## config.mk

```make
export PLATFORM = asap7
export DESIGN_NAME = ks_ctrl_fsm
export DESIGN_NICKNAME = d
export VERILOG_FILES = /design/src/rtl/ks_ctrl_fsm.sv
export SDC_FILE = /design/constraint.sdc
export NUM_CORES = 1
export LEC_CHECK = 0
export ABC_CLOCK_PERIOD_IN_PS = 167
export BUFFER_PORTS_ARGS = -buffer_cell BUFx2_ASAP7_75t_R
export CORE_AREA = 2.5 2.5 6.6 6.8
export CORNER = BC
export DETAILED_ROUTE_END_ITERATION = 12
export DIE_AREA = 0 0 9.1 9.3
export GPL_TIMING_DRIVEN = 0
export MAX_ROUTING_LAYER = M5
export PLACE_DENSITY = 0.63
export SYNTH_ARGS = -nofsm -noshare
export SYNTH_HDL_FRONTEND = slang
export SYNTH_SLANG_ARGS = --single-unit
```

## constraint.sdc

```tcl
# times in ps, capacitances in fF
create_clock -name clk -period 167 [get_ports clk]
set_clock_uncertainty 5 [all_clocks]
set_input_delay 25.05 -clock clk [delete_from_list [all_inputs] [get_ports clk]]
set_output_delay 25.05 -clock clk [all_outputs]
set_load 0.5 [all_outputs]
```

## src/rtl/ks_ctrl_fsm.sv

```systemverilog
`default_nettype none
// ============================================================================
//  Module   : ks_ctrl_fsm
//  Purpose  : Multi-cycle control FSM for the K&S processor. Sequences
//             fetch / decode / execute / memory / halt phases, inserts
//             MEM_WAIT extra cycles per RAM access, selects the overflow
//             source for BOV/BNOV and optionally restarts from HALT.
//  Decoded instruction encoding (4 bits):
//             0 NOP    1 LOAD   2 STORE  3 MOVE   4 ADD    5 SUB
//             6 AND    7 OR     8 BRANCH 9 BZERO 10 BNZERO 11 BNEG
//            12 BNNEG 13 BOV   14 BNOV  15 HALT
//  Revision : 1.0 - initial release
// ============================================================================
module ks_ctrl_fsm #(
  parameter int MEM_WAIT    = 0,
  parameter int OV_SIGNED   = 1,
  parameter int HALT_RESUME = 1
) (
  input  logic       clk,
  input  logic       rst_n,
  input  logic [3:0] decoded_instruction,
  input  logic       zero_op,
  input  logic       neg_op,
  input  logic       unsigned_overflow,
  input  logic       signed_overflow,
  input  logic       resume,
  output logic       branch,
  output logic       pc_enable,
  output logic       ir_enable,
  output logic       write_reg_enable,
  output logic       addr_sel,
  output logic       c_sel,
  output logic [1:0] operation,
  output logic       flags_reg_enable,
  output logic       ram_write_enable,
  output logic       halt,
  output logic       instr_done
);

  // Wait counter width: at least one bit even when no wait states are used.
  localparam int WAIT_W = (MEM_WAIT < 1) ? 1 : $clog2(MEM_WAIT + 1);
  localparam logic [WAIT_W-1:0] WAIT_LAST = WAIT_W'(MEM_WAIT);
  localparam logic [WAIT_W-1:0] WAIT_ONE  = WAIT_W'(1);

  localparam logic [3:0] I_NOP    = 4'd0;
  localparam logic [3:0] I_LOAD   = 4'd1;
  localparam logic [3:0] I_STORE  = 4'd2;
  localparam logic [3:0] I_MOVE   = 4'd3;
  localparam logic [3:0] I_ADD    = 4'd4;
  localparam logic [3:0] I_SUB    = 4'd5;
  localparam logic [3:0] I_AND    = 4'd6;
  localparam logic [3:0] I_OR     = 4'd7;
  localparam logic [3:0] I_BRANCH = 4'd8;
  localparam logic [3:0] I_BZERO  = 4'd9;
  localparam logic [3:0] I_BNZERO = 4'd10;
  localparam logic [3:0] I_BNEG   = 4'd11;
  localparam logic [3:0] I_BNNEG  = 4'd12;
  localparam logic [3:0] I_BOV    = 4'd13;
  localparam logic [3:0] I_BNOV   = 4'd14;
  localparam logic [3:0] I_HALT   = 4'd15;

  localparam logic [2:0] S_FETCH       = 3'd0;
  localparam logic [2:0] S_DECODE      = 3'd1;
  localparam logic [2:0] S_EXEC_ALU    = 3'd2;
  localparam logic [2:0] S_EXEC_MOVE   = 3'd3;
  localparam logic [2:0] S_MEM_LOAD    = 3'd4;
  localparam logic [2:0] S_MEM_STORE   = 3'd5;
  localparam logic [2:0] S_EXEC_BRANCH = 3'd6;
  localparam logic [2:0] S_HALTED      = 3'd7;

  logic [2:0]        state_q, state_d;
  logic [WAIT_W-1:0] wait_cnt_q, wait_cnt_d;
  logic              halt_seen_q, halt_seen_d;
  logic [2:0]        dispatch;
  logic              last_wait;
  logic              ov;
  logic              taken;
  logic [1:0]        alu_op;

  assign last_wait = (wait_cnt_q == WAIT_LAST);

  // Instruction class -> execute state; unknown codes and NOP retire in DECODE.
  always_comb begin
    dispatch = S_FETCH;
    case (decoded_instruction)
      I_ADD, I_SUB, I_AND, I_OR:        dispatch = S_EXEC_ALU;
      I_MOVE:                           dispatch = S_EXEC_MOVE;
      I_LOAD:                           dispatch = S_MEM_LOAD;
      I_STORE:                          dispatch = S_MEM_STORE;
      I_BRANCH, I_BZERO, I_BNZERO,
      I_BNEG, I_BNNEG, I_BOV, I_BNOV:   dispatch = S_EXEC_BRANCH;
      I_HALT:                           dispatch = S_HALTED;
      default:                          dispatch = S_FETCH;
    endcase
  end

  // Branch condition and ALU opcode, both pure functions of the decode and flags.
  always_comb begin
    ov     = (OV_SIGNED != 0) ? signed_overflow : unsigned_overflow;
    taken  = 1'b0;
    alu_op = 2'b00;
    case (decoded_instruction)
      I_BRANCH: taken = 1'b1;
      I_BZERO:  taken = zero_op;
      I_BNZERO: taken = !zero_op;
      I_BNEG:   taken = neg_op;
      I_BNNEG:  taken = !neg_op;
      I_BOV:    taken = ov;
      I_BNOV:   taken = !ov;
      default:  taken = 1'b0;
    endcase
    case (decoded_instruction)
      I_ADD:   alu_op = 2'b01;
      I_SUB:   alu_op = 2'b10;
      I_AND:   alu_op = 2'b11;
      default: alu_op = 2'b00;
    endcase
  end

  // Next-state logic; the wait counter restarts at zero on every state change.
  always_comb begin
    state_d     = state_q;
    wait_cnt_d  = '0;
    halt_seen_d = (state_q == S_HALTED);
    case (state_q)
      S_FETCH: begin
        if (last_wait) state_d = S_DECODE;
        else           wait_cnt_d = wait_cnt_q + WAIT_ONE;
      end
      S_DECODE:      state_d = dispatch;
      S_EXEC_ALU,
      S_EXEC_MOVE,
      S_EXEC_BRANCH: state_d = S_FETCH;
      S_MEM_LOAD,
      S_MEM_STORE: begin
        if (last_wait) state_d = S_FETCH;
        else           wait_cnt_d = wait_cnt_q + WAIT_ONE;
      end
      S_HALTED: begin
        if ((HALT_RESUME != 0) && resume) state_d = S_FETCH;
      end
      default:       state_d = S_FETCH;
    endcase
  end

  // State registers with asynchronous active-low reset.
  always_ff @(posedge clk or negedge rst_n) begin
    if (!rst_n) begin
      state_q     <= S_FETCH;
      wait_cnt_q  <= '0;
      halt_seen_q <= 1'b0;
    end else begin
      state_q     <= state_d;
      wait_cnt_q  <= wait_cnt_d;
      halt_seen_q <= halt_seen_d;
    end
  end

  // Output decode; everything is forced low while reset is held so no
  // strobe can leak out of an interrupted instruction.
  always_comb begin
    branch           = 1'b0;
    pc_enable        = 1'b0;
    ir_enable        = 1'b0;
    write_reg_enable = 1'b0;
    addr_sel         = 1'b0;
    c_sel            = 1'b0;
    operation        = 2'b00;
    flags_reg_enable = 1'b0;
    ram_write_enable = 1'b0;
    halt             = 1'b0;
    instr_done       = 1'b0;
    if (rst_n) begin
      case (state_q)
        S_FETCH: begin
          ir_enable = last_wait;
          pc_enable = last_wait;
        end
        S_DECODE: instr_done = (dispatch == S_FETCH);
        S_EXEC_ALU: begin
          write_reg_enable = 1'b1;
          flags_reg_enable = 1'b1;
          operation        = alu_op;
          instr_done       = 1'b1;
        end
        S_EXEC_MOVE: begin
          write_reg_enable = 1'b1;
          instr_done       = 1'b1;
        end
        S_MEM_LOAD: begin
          addr_sel         = 1'b1;
          write_reg_enable = last_wait;
          c_sel            = last_wait;
          instr_done       = last_wait;
        end
        S_MEM_STORE: begin
          addr_sel         = 1'b1;
          ram_write_enable = last_wait;
          instr_done       = last_wait;
        end
        S_EXEC_BRANCH: begin
          branch     = taken;
          pc_enable  = taken;
          instr_done = 1'b1;
        end
        S_HALTED: begin
          halt       = 1'b1;
          instr_done = !halt_seen_q;
        end
        default: ;
      endcase
    end
  end

endmodule
`default_nettype wire

```

Word level (Yosys, flattened, before mapping):

Memories as Yosys holds them, arrays and structs flattened.
Cells that the tools add are included.

* memories: 1
* input bits: 11
* bits in registers: 5
* memory bits (read-only): 48
* output and inout port bits: 12

* add/subtract/negate cells: 1
* multiplexer cells: 30
* bitwise logic cells: 1
* reductions and logical operators: 11
* equal/unequal tests: 20

Memories
* (no name shown): words 16, width 3, rd ports 1, clocked after memory_dff 0, wr ports 0, RTL line 85 `case (decoded_instruction)`

Operators by type and width (count)
* equality test 4 bit (second input constant): 7
* two-way mux 1 bit: 19
* one-hot mux 3 bit (5 select lines): 1
* equality test 3 bit (second input constant): 4
* equality test 4 x 3 -> 1 bit (second input constant): 3
* two-way mux 3 bit: 3
* one-hot mux 1 bit (7 select lines): 1
* equality test 3 x 2 -> 1 bit (second input constant): 2
* logical NOT 3 bit: 2
* != test 2 bit (second input constant): 3
* one-hot mux 2 bit (3 select lines): 1
* OR reduction 3 bit: 2
* logical NOT 1 bit: 4
* two-way mux 2 bit: 2
* one-hot mux 1 bit (2 select lines): 2
* one-hot mux 1 bit (4 select lines): 1
* OR reduction 2 bit: 2
* equality test 3 x 1 -> 1 bit (second input constant): 1
* AND reduction 3 bit: 1
* adder 1 bit (second input constant): 1
* inverter 1 bit: 1

Longest topological paths before layout:

Gate-level depths: netlist of the first run.

* depth after elaboration: 4
* depth in mapped cells: 5
* mapped depth without buffers: 4

Worst setup path before layout of the first run:

Ideal clock, no wire load.

* path kind: flip-flop to output port
* from: register state_q[0]
* to: output port halt
* data required time: 137.0 ps
* cell stages (with the launch flop): 5
* data arrival time: 115.5 ps
* buffers on the path: 1
* slack: 21.4 ps
* cells stage by stage: DFFASRHQNx1 > INVx2 > AND3x1 > BUFx6f > AND2x2

* cells in the longest elaborated chain, start to end: 3

Ends and longest elaborated chain
* start, declared: RTL line 71 `logic [2:0] state_q, state_d;`
* start signal, assigned: RTL line 153 `state_q <= state_d;`
* equality test 3 bit
* via halt_seen_d: RTL line 73 `logic halt_seen_q, halt_seen_d;`
* two-way mux 1 bit: RTL line 174 `case (state_q)`
* two-way mux 1 bit: RTL line 173 `if (rst_n) begin`
* end, declared: RTL line 36 `output logic halt,`

The timed path passes the listed nets, and every way through them passes these cells.

Final worst setup path of the first run:

* from: register state_q[1]
* to: output port branch

* cells in the longest elaborated chain, start to end: 3

Ends and longest elaborated chain
* equality test 3 bit: RTL line 174
* two-way mux 1 bit: RTL line 174
* two-way mux 1 bit: RTL line 173
* end, declared: RTL line 27 `output logic branch,`

Every way passes these cells.

==> impl_results.rst, run 1 <==
.. list-table::
   :header-rows: 1

   * - Metric
     - Value
   * - Clock sink count
     - 4
   * - Top achievable clock speed
     - 5360 MHz
   * - Shortest period the worst path allows
     - 186 ps
   * - Global-route usage over all layers
     - 0.0326
   * - Data required time of the critical path
     - 137 ps
   * - Crit path launch type
     - flip-flop
   * - Number of placement rows
     - 15
   * - M4 routed WL
     - 24 um
   * - Max-slew headroom
     - 0.871
   * - Arithmetic-cell share of the synthesized area counting full adders, half adders and majority gates
     - 0
   * - Routed length on M2
     - 56 um
   * - Total number of vias
     - 563
   * - Synthesized-area fraction occupied by xor and xnor cells
     - 0.0259
   * - Status
     - finished with violations
   * - Switching pwr
     - 0.0000952 W
   * - Synthesis-to-layout area growth
     - 51.8%
   * - Count of unique library cells instantiated by Yosys
     - 22
   * - Part of the power in registers
     - 0.259
   * - Starting Density
     - 0.378
   * - Final count of hold timing violations
     - 0
   * - Crit Path Category
     - reg -> out
   * - Simple-gate area share of the yosys netlist
     - 0.346
   * - Unrepaired setup endpoints after global routing
     - true
   * - Worst-case clock buffer depth
     - 2
   * - Remaining DRCs
     - 0
   * - CTS root buf
     - BUFx2
   * - Worst setup slack after layout
     - -19.5 ps
   * - Combinational group share of total power
     - 0.603
   * - Deepest level of the CTS H-tree
     - 1
   * - Pwr per Cell Area
     - 28,400 mW/mm^2
   * - Maximum number of pins on one net before global-route repair
     - 12
   * - Fraction of layout instances using a drive strength above 1
     - 0.639
   * - Proportion of power drawn by the clock network
     - 0.138
   * - Grt ovf
     - 0
   * - Average vias per placed instance
     - 4.98
   * - Worst path bufs/invs
     - 2
   * - Area of the mapped netlist
     - 6.20 sq um
   * - Gate family responsible for the most delay along the worst path
     - simple AND/OR/NAND/NOR gates
   * - Drt first-iter violations
     - 30
   * - Data arrival time of the worst path
     - 156 ps
   * - Largest voltage drop on the vdd net
     - 0.00731 V
   * - Register bit total from synthesis
     - 4
   * - Combined area of the multi-input logic cells
     - 3.95 sq um
   * - Largest stage delay on the critical path
     - 51 ps
   * - Gate Count Post-Synth
     - 53
   * - Worst-case setup slack after placement
     - -0.812 ps
   * - Failing checks
     - setup timing
   * - Clock tree from TritonCTS
     - done
   * - Antenna violation net count after detailed routing
     - 0
   * - M3 wire len
     - 70 um
   * - Worst-margin pin slew
     - 41.1 ps
   * - Fill cell instance count of the final layout
     - 115
   * - Full die area
     - 84.6 sq um
   * - Die height
     - 9.30 um
   * - IO Count
     - 23
   * - Placed wire-length estimate after detailed placement
     - 140 um
   * - Syn Area/Cell
     - 0.117 sq um
   * - Standard cell with the maximum stage delay on the critical path
     - DFFASRHQNx1
   * - Net count, final
     - 96
   * - Fraction of the mapped netlist area in compound gates
     - 0.254
   * - # setup viols final
     - 9
   * - Total of buffers placed on input and output ports
     - 20
   * - Endpoint class of the critical path
     - output port
   * - Yosys warnings
     - 1
   * - Critical Path Fanout Max
     - 5
   * - Via count of the first global-routing pass
     - 570
   * - Core footprint
     - 16.4 sq um
   * - MaxCap Viol Count
     - 0
   * - Tightest Hold Check Type
     - in -> async
   * - Storage element area
     - 1.52 sq um
   * - Width of the die
     - 9.10 um
   * - Final wirelength
     - 164 um
   * - Weighted congestion at the end of routability-driven global placement
     - 0.474
   * - Detailed Routing Iterations Pass 1
     - 2
   * - Global-route wire length before repair
     - 268 um
   * - Switching share of total power
     - 0.356
   * - Cells along the critical path
     - INVx2 -> AND5x1 -> AND3x2 -> BUFx2
   * - Power Internal
     - 0.000172 W
   * - Portion of the clock cycle consumed by the worst path in the final layout
     - 1.12
   * - Average wire per standard cell
     - 1.45 um
   * - Lkg Pwr
     - 5.45 nW
   * - Worst-skew pair later-pin latency
     - 25 ps
   * - Number of inserted diodes
     - 0
   * - Total power of the final layout
     - 0.000267 W
   * - Sequential cell area fraction in the yosys report
     - 0.245
   * - Clock-pin slew reported for the worst setup and hold paths after clock tree synthesis
     - 7 ps
   * - Count of pins over their slew limit
     - 0
   * - Dominant combinational cell family by area after synthesis
     - simple AND/OR/NAND/NOR gates
   * - CTS buffer count
     - 3
-- worst register-to-register path: cells and delay by family (launching register included) --
family                 cells  stage delay, ps
flip-flops                 1              51
AO/OA/AOI/OAI              1              21
buffers and inverters      2              31
AND/OR/NAND/NOR            1              26
-- Yosys cell counts, drive strengths merged --
cell        n  area (sq um)
AND4        3         0.350
AO32        3         0.394
INV        10         0.467
XOR2        1         0.160
OR3         2         0.175
OA21        2         0.204
NAND2       2         0.233
OR4         1         0.102
AND3        7         0.642
AO31        1         0.233
AND2        5         0.437
AO21        6         0.539
OR2         1        0.0875
TIEHI       1        0.0437
DFFASRHQN   4          1.52
AOI221      1         0.204
AND5        1         0.117
BUF         2         0.292
-- routing by layer --
layer  vias up  track usage  part of all wire
M7           -            -                 0
M4          11       0.0159              0.15
M5           0       0.0167             0.079
M1         244            -                 -
M3          28       0.0433              0.43
M6           0            -                 0
M2         280       0.0486              0.34
-- kinds of logic after synthesis --
logic type | count (synthesis)
compound gates | 13
xor+xnor | 1
buf+inv | 12
flops | 4
other cells | 1
simple gates | 22
-- worst paths after layout --
path / cells after the start / endpoint / start / slack (ps)
max in group asynchronous: 2 / state_q[1] / rst_n / 139
max: 4 / branch / state_q[1] / -19
min in group clk: 3 / state_q[0] / resume / 17
max reg2reg: 4 / state_q[0] / state_q[2] / 19
min: 2 / halt_seen_q / rst_n / 8
min reg2reg: 1 / state_q[0] / state_q[2] / 55
-- metrics by stage --
stage,util,hold slack (ps),instance area (sq um),TNS [ps],cells
after floorplan,-,3.15,6.33,0,56
after global placement,0.528,25.4,8.66,0,106
after detailed placement,0.528,25.3,8.66,-0.812,106
after CTS,0.581,6.88,9.54,-119,114
after global routing,0.573,6.52,9.40,-173,113
final,0.573,7.75,9.40,-113,113
-- sequential cells by signal, summed over array words and instances, names as in the netlist --
register / count
halt_seen_q: 1
state_q: 3
-- power by group through the flow --
stage               sequential [W]   clock, W  combinational (W)
floorplan                0.0000686          0          0.0000947
global placement         0.0000708          0           0.000133
detailed placement       0.0000712          0           0.000133
CTS                      0.0000694  0.0000376           0.000165
global route             0.0000710  0.0000406           0.000170
finish                   0.0000693  0.0000370           0.000161
-- placed cells by master (no fill, tap or decap), types with 2 or more instances in the layout --
cell,count
AND3x1,4
TIEHIx1,4
DFFASRHQNx1,4
AO32x2,3
AND4x2,3
INVx2,3
AO21x1,5
AND2x2,4
OA21x2,2
OR3x1,2
INVx1,7
BUFx2,17
BUFx3,10
BUFx6f,2
AND3x2,3
-- repair_timing --
| action | in CTS | in global routing |
|---|---|---|
| cloned | 0 | 0 |
| hold buffers | 1 | 0 |
| resized for setup | 10 | 1 |
| pin swaps | 5 | 1 |
| hold endpoints to repair | 4 | 0 |
| setup buffers | 4 | 0 |
| setup endpoints to repair | 10 | 11 |
-- cell type report --
type | count | share of cell area
multi-input combinational | 36 | 0.420
timing repair buffer | 25 | 0.217
sequential | 4 | 0.161
tap | 30 | 0.0930
inverter | 10 | 0.0512
clock buffer | 3 | 0.0233
tie | 4 | 0.0186
buffer | 1 | 0.0155
Note: power is estimated with default switching activity, not from simulation.
==> run 2: changes to the inputs <==
--- a/config.mk
+++ b/config.mk
@@ -14,6 +14,7 @@
 export GPL_TIMING_DRIVEN = 0
 export MAX_ROUTING_LAYER = M5
 export PLACE_DENSITY = 0.63
+export SKIP_LAST_GASP = 1
 export SYNTH_ARGS = -nofsm -noshare
 export SYNTH_HDL_FRONTEND = slang
 export SYNTH_SLANG_ARGS = --single-unit
==> constraint.sdc (replaced) <==
# times in ps, capacitances in fF
create_clock -name clk -period 167 [get_ports clk]
set_clock_uncertainty 5 [all_clocks]
set_input_delay 25.05 -clock clk [delete_from_list [all_inputs] [get_ports clk]]
set_output_delay 25.05 -clock clk [all_outputs]
set_load 1 [all_outputs]
==> impl_results.rst, run 2 (synthesis gave the netlist of run 1 again) <==
.. list-table::
   :header-rows: 1

   * - Metric
     - Value
   * - Total power of the final layout
     - 0.000272 W
   * - Global-route wire length before repair
     - 267 um
   * - Antenna violation net count after detailed routing
     - 0
   * - Commonest cells after routing, fill and taps aside
     - 16 x BUFx2, 12 x BUFx3, 7 x INVx1, 5 x AND2x2, 5 x AO21x1
   * - M4 routed WL
     - 24 um
   * - Worst-skew pair later-pin latency
     - 25 ps
   * - Count of pins over their slew limit
     - 0
   * - Worst-margin pin slew
     - 41.5 ps
   * - Net count, final
     - 96
   * - Shortest period the worst path allows
     - 187 ps
   * - Gate family responsible for the most delay along the worst path
     - simple AND/OR/NAND/NOR gates
   * - Fraction of layout instances using a drive strength above 1
     - 0.639
   * - Cells along the critical path
     - INVx2 -> AND5x1 -> AND3x2 -> BUFx2
   * - Number of inserted diodes
     - 0
   * - Placed wire-length estimate after detailed placement
     - 140 um
   * - Core footprint
     - 16.4 sq um
   * - Detailed Routing Iterations Pass 1
     - 3
   * - Clock tree from TritonCTS
     - done
   * - Data arrival time of the worst path
     - 157 ps
   * - Max-slew headroom
     - 0.870
   * - Failing checks
     - setup timing
   * - Worst-case setup slack after placement
     - -1.62 ps
   * - IO Count
     - 23
   * - Via count of the first global-routing pass
     - 569
   * - Starting Density
     - 0.378
   * - Top achievable clock speed
     - 5340 MHz
   * - Deepest level of the CTS H-tree
     - 1
   * - Final worst hold slack
     - 10.7 ps
   * - Lkg Pwr
     - 5.29 nW
   * - Worst setup slack after layout
     - -20.2 ps
   * - Unrepaired setup endpoints after global routing
     - true
   * - CTS root buf
     - BUFx2
   * - Full die area
     - 84.6 sq um
   * - Data required time of the critical path
     - 137 ps
   * - Drt first-iter violations
     - 24
   * - CTS buffer count
     - 3
   * - Die height
     - 9.30 um
   * - Routed length on M2
     - 57 um
   * - Final count of hold timing violations
     - 0
   * - Top flop regs
     - state_q (3), halt_seen_q (1)
   * - Most common cell after layout, fill and taps aside
     - BUFx2
   * - Width of the die
     - 9.10 um
   * - Worst path bufs/invs
     - 2
   * - First element of the critical path
     - state_q[1]
   * - Final wirelength
     - 164 um
   * - M3 wire len
     - 69 um
   * - Number of placement rows
     - 15
   * - Status
     - finished with violations
   * - Total number of vias
     - 568
   * - Grt ovf
     - 0
   * - Start of the worst register-to-register path
     - state_q[0]
   * - Sum of negative setup slack
     - -120 ps
   * - Largest voltage drop on the vdd net
     - 0.00749 V
   * - Critical Path Fanout Max
     - 5
   * - Clock-pin slew reported for the worst setup and hold paths after clock tree synthesis
     - 7 ps
   * - Total of buffers placed on input and output ports
     - 20
   * - Crit path launch type
     - flip-flop
   * - Register name with the most flops
     - state_q
   * - Largest register FFs
     - 3
   * - Standard cell with the maximum stage delay on the critical path
     - DFFASRHQNx1
   * - # setup viols final
     - 9
   * - Remaining DRCs
     - 0
   * - Pwr per Cell Area
     - 29,200 mW/mm^2
   * - Crit Path Category
     - reg -> out
   * - Global-route usage over all layers
     - 0.0326
   * - Synthesis-to-layout area growth
     - 50.1%
   * - Portion of the clock cycle consumed by the worst path in the final layout
     - 1.12
   * - Largest stage delay on the critical path
     - 51 ps
   * - Worst-case clock buffer depth
     - 2
   * - Weighted congestion at the end of routability-driven global placement
     - 0.474
   * - MaxCap Viol Count
     - 0
   * - Average wire per standard cell
     - 1.45 um
   * - Average vias per placed instance
     - 5.03
   * - Tightest Hold Check Type
     - in -> async
   * - Maximum number of pins on one net before global-route repair
     - 9
   * - Clock sink count
     - 4
   * - Endpoint class of the critical path
     - output port
   * - Setup slack on the worst flop-to-flop path
     - 20 ps
[run 2: cell count changes in the layout (fill, tap and decap cells not counted)]
cell,before,now
AND2x4,1,0
BUFx6f,2,1
AND2x2,4,5
BUFx2,17,16
BUFx3,10,12
[run 2: through the flow]
| stage | std cells | utilization | instance area (sq um) |
|---|---|---|---|
| 3_3_place_gp | 106 | 0.528 | 8.66 |
| 5_1_grt | 113 | 0.567 | 9.30 |
| 4_1_cts | 114 | 0.575 | 9.43 |
| 6_report | 113 | 0.567 | 9.30 |
| 2_1_floorplan | 56 | - | 6.33 |
| 3_5_place_dp | 106 | 0.528 | 8.66 |
[run 2: per-layer routing]
layer | share of wire | global-route usage | up-vias
M1 | - | - | 244
M2 | 0.35 | 0.0473 | 285
M3 | 0.42 | 0.0433 | 28
M4 | 0.15 | 0.0174 | 11
M5 | 0.079 | 0.0167 | 0
M6 | 0 | - | 0
M7 | 0 | - | -
[run 2: worst register-to-register path: cells and delay by family (launching register included)]
family	cells	stage delay, ps
AOI/OAI and AO/OA	1	21
and+or+nand+nor	1	25
DFF	1	54
buffers and inverters	2	28
[run 2: area by class of cell]
class                      count  area [sq um]
buffer                         1         0.146
clock buffer                   3         0.219
fill                         114          7.10
inverter                      10         0.481
multi-input combinational     36          3.89
sequential                     4          1.52
tap                           30         0.875
tie                            4         0.175
timing repair buffer          25          2.00
[run 2: worst paths after layout]
kind                              endpoint  cells past startpoint
worst min register to register  state_q[0]                      1
worst max-delay path                branch                      4
worst min-delay path            state_q[0]                      2
max in group asynchronous       state_q[2]                      2
worst max register to register  state_q[1]                      4
min in group clk                state_q[0]                      3
[run 2: repair_timing]
| item | 4_1_cts | 5_1_grt |
|---|---|---|
| setup buffers | 4 | 0 |
| gates resized for setup | 9 | 1 |
| endpoints found under the hold margin | 4 | 0 |
| pin swaps | 4 | 2 |
| hold buffers | 1 | 0 |
| setup endpoints to repair | 10 | 11 |
[run 2: power by group]
part	internal (W)	switching, W	leakage, nW
registers	0.0000494	0.0000200	0.433
clock network	0.0000236	0.0000136	0.130
logic	0.000100	0.0000652	4.73
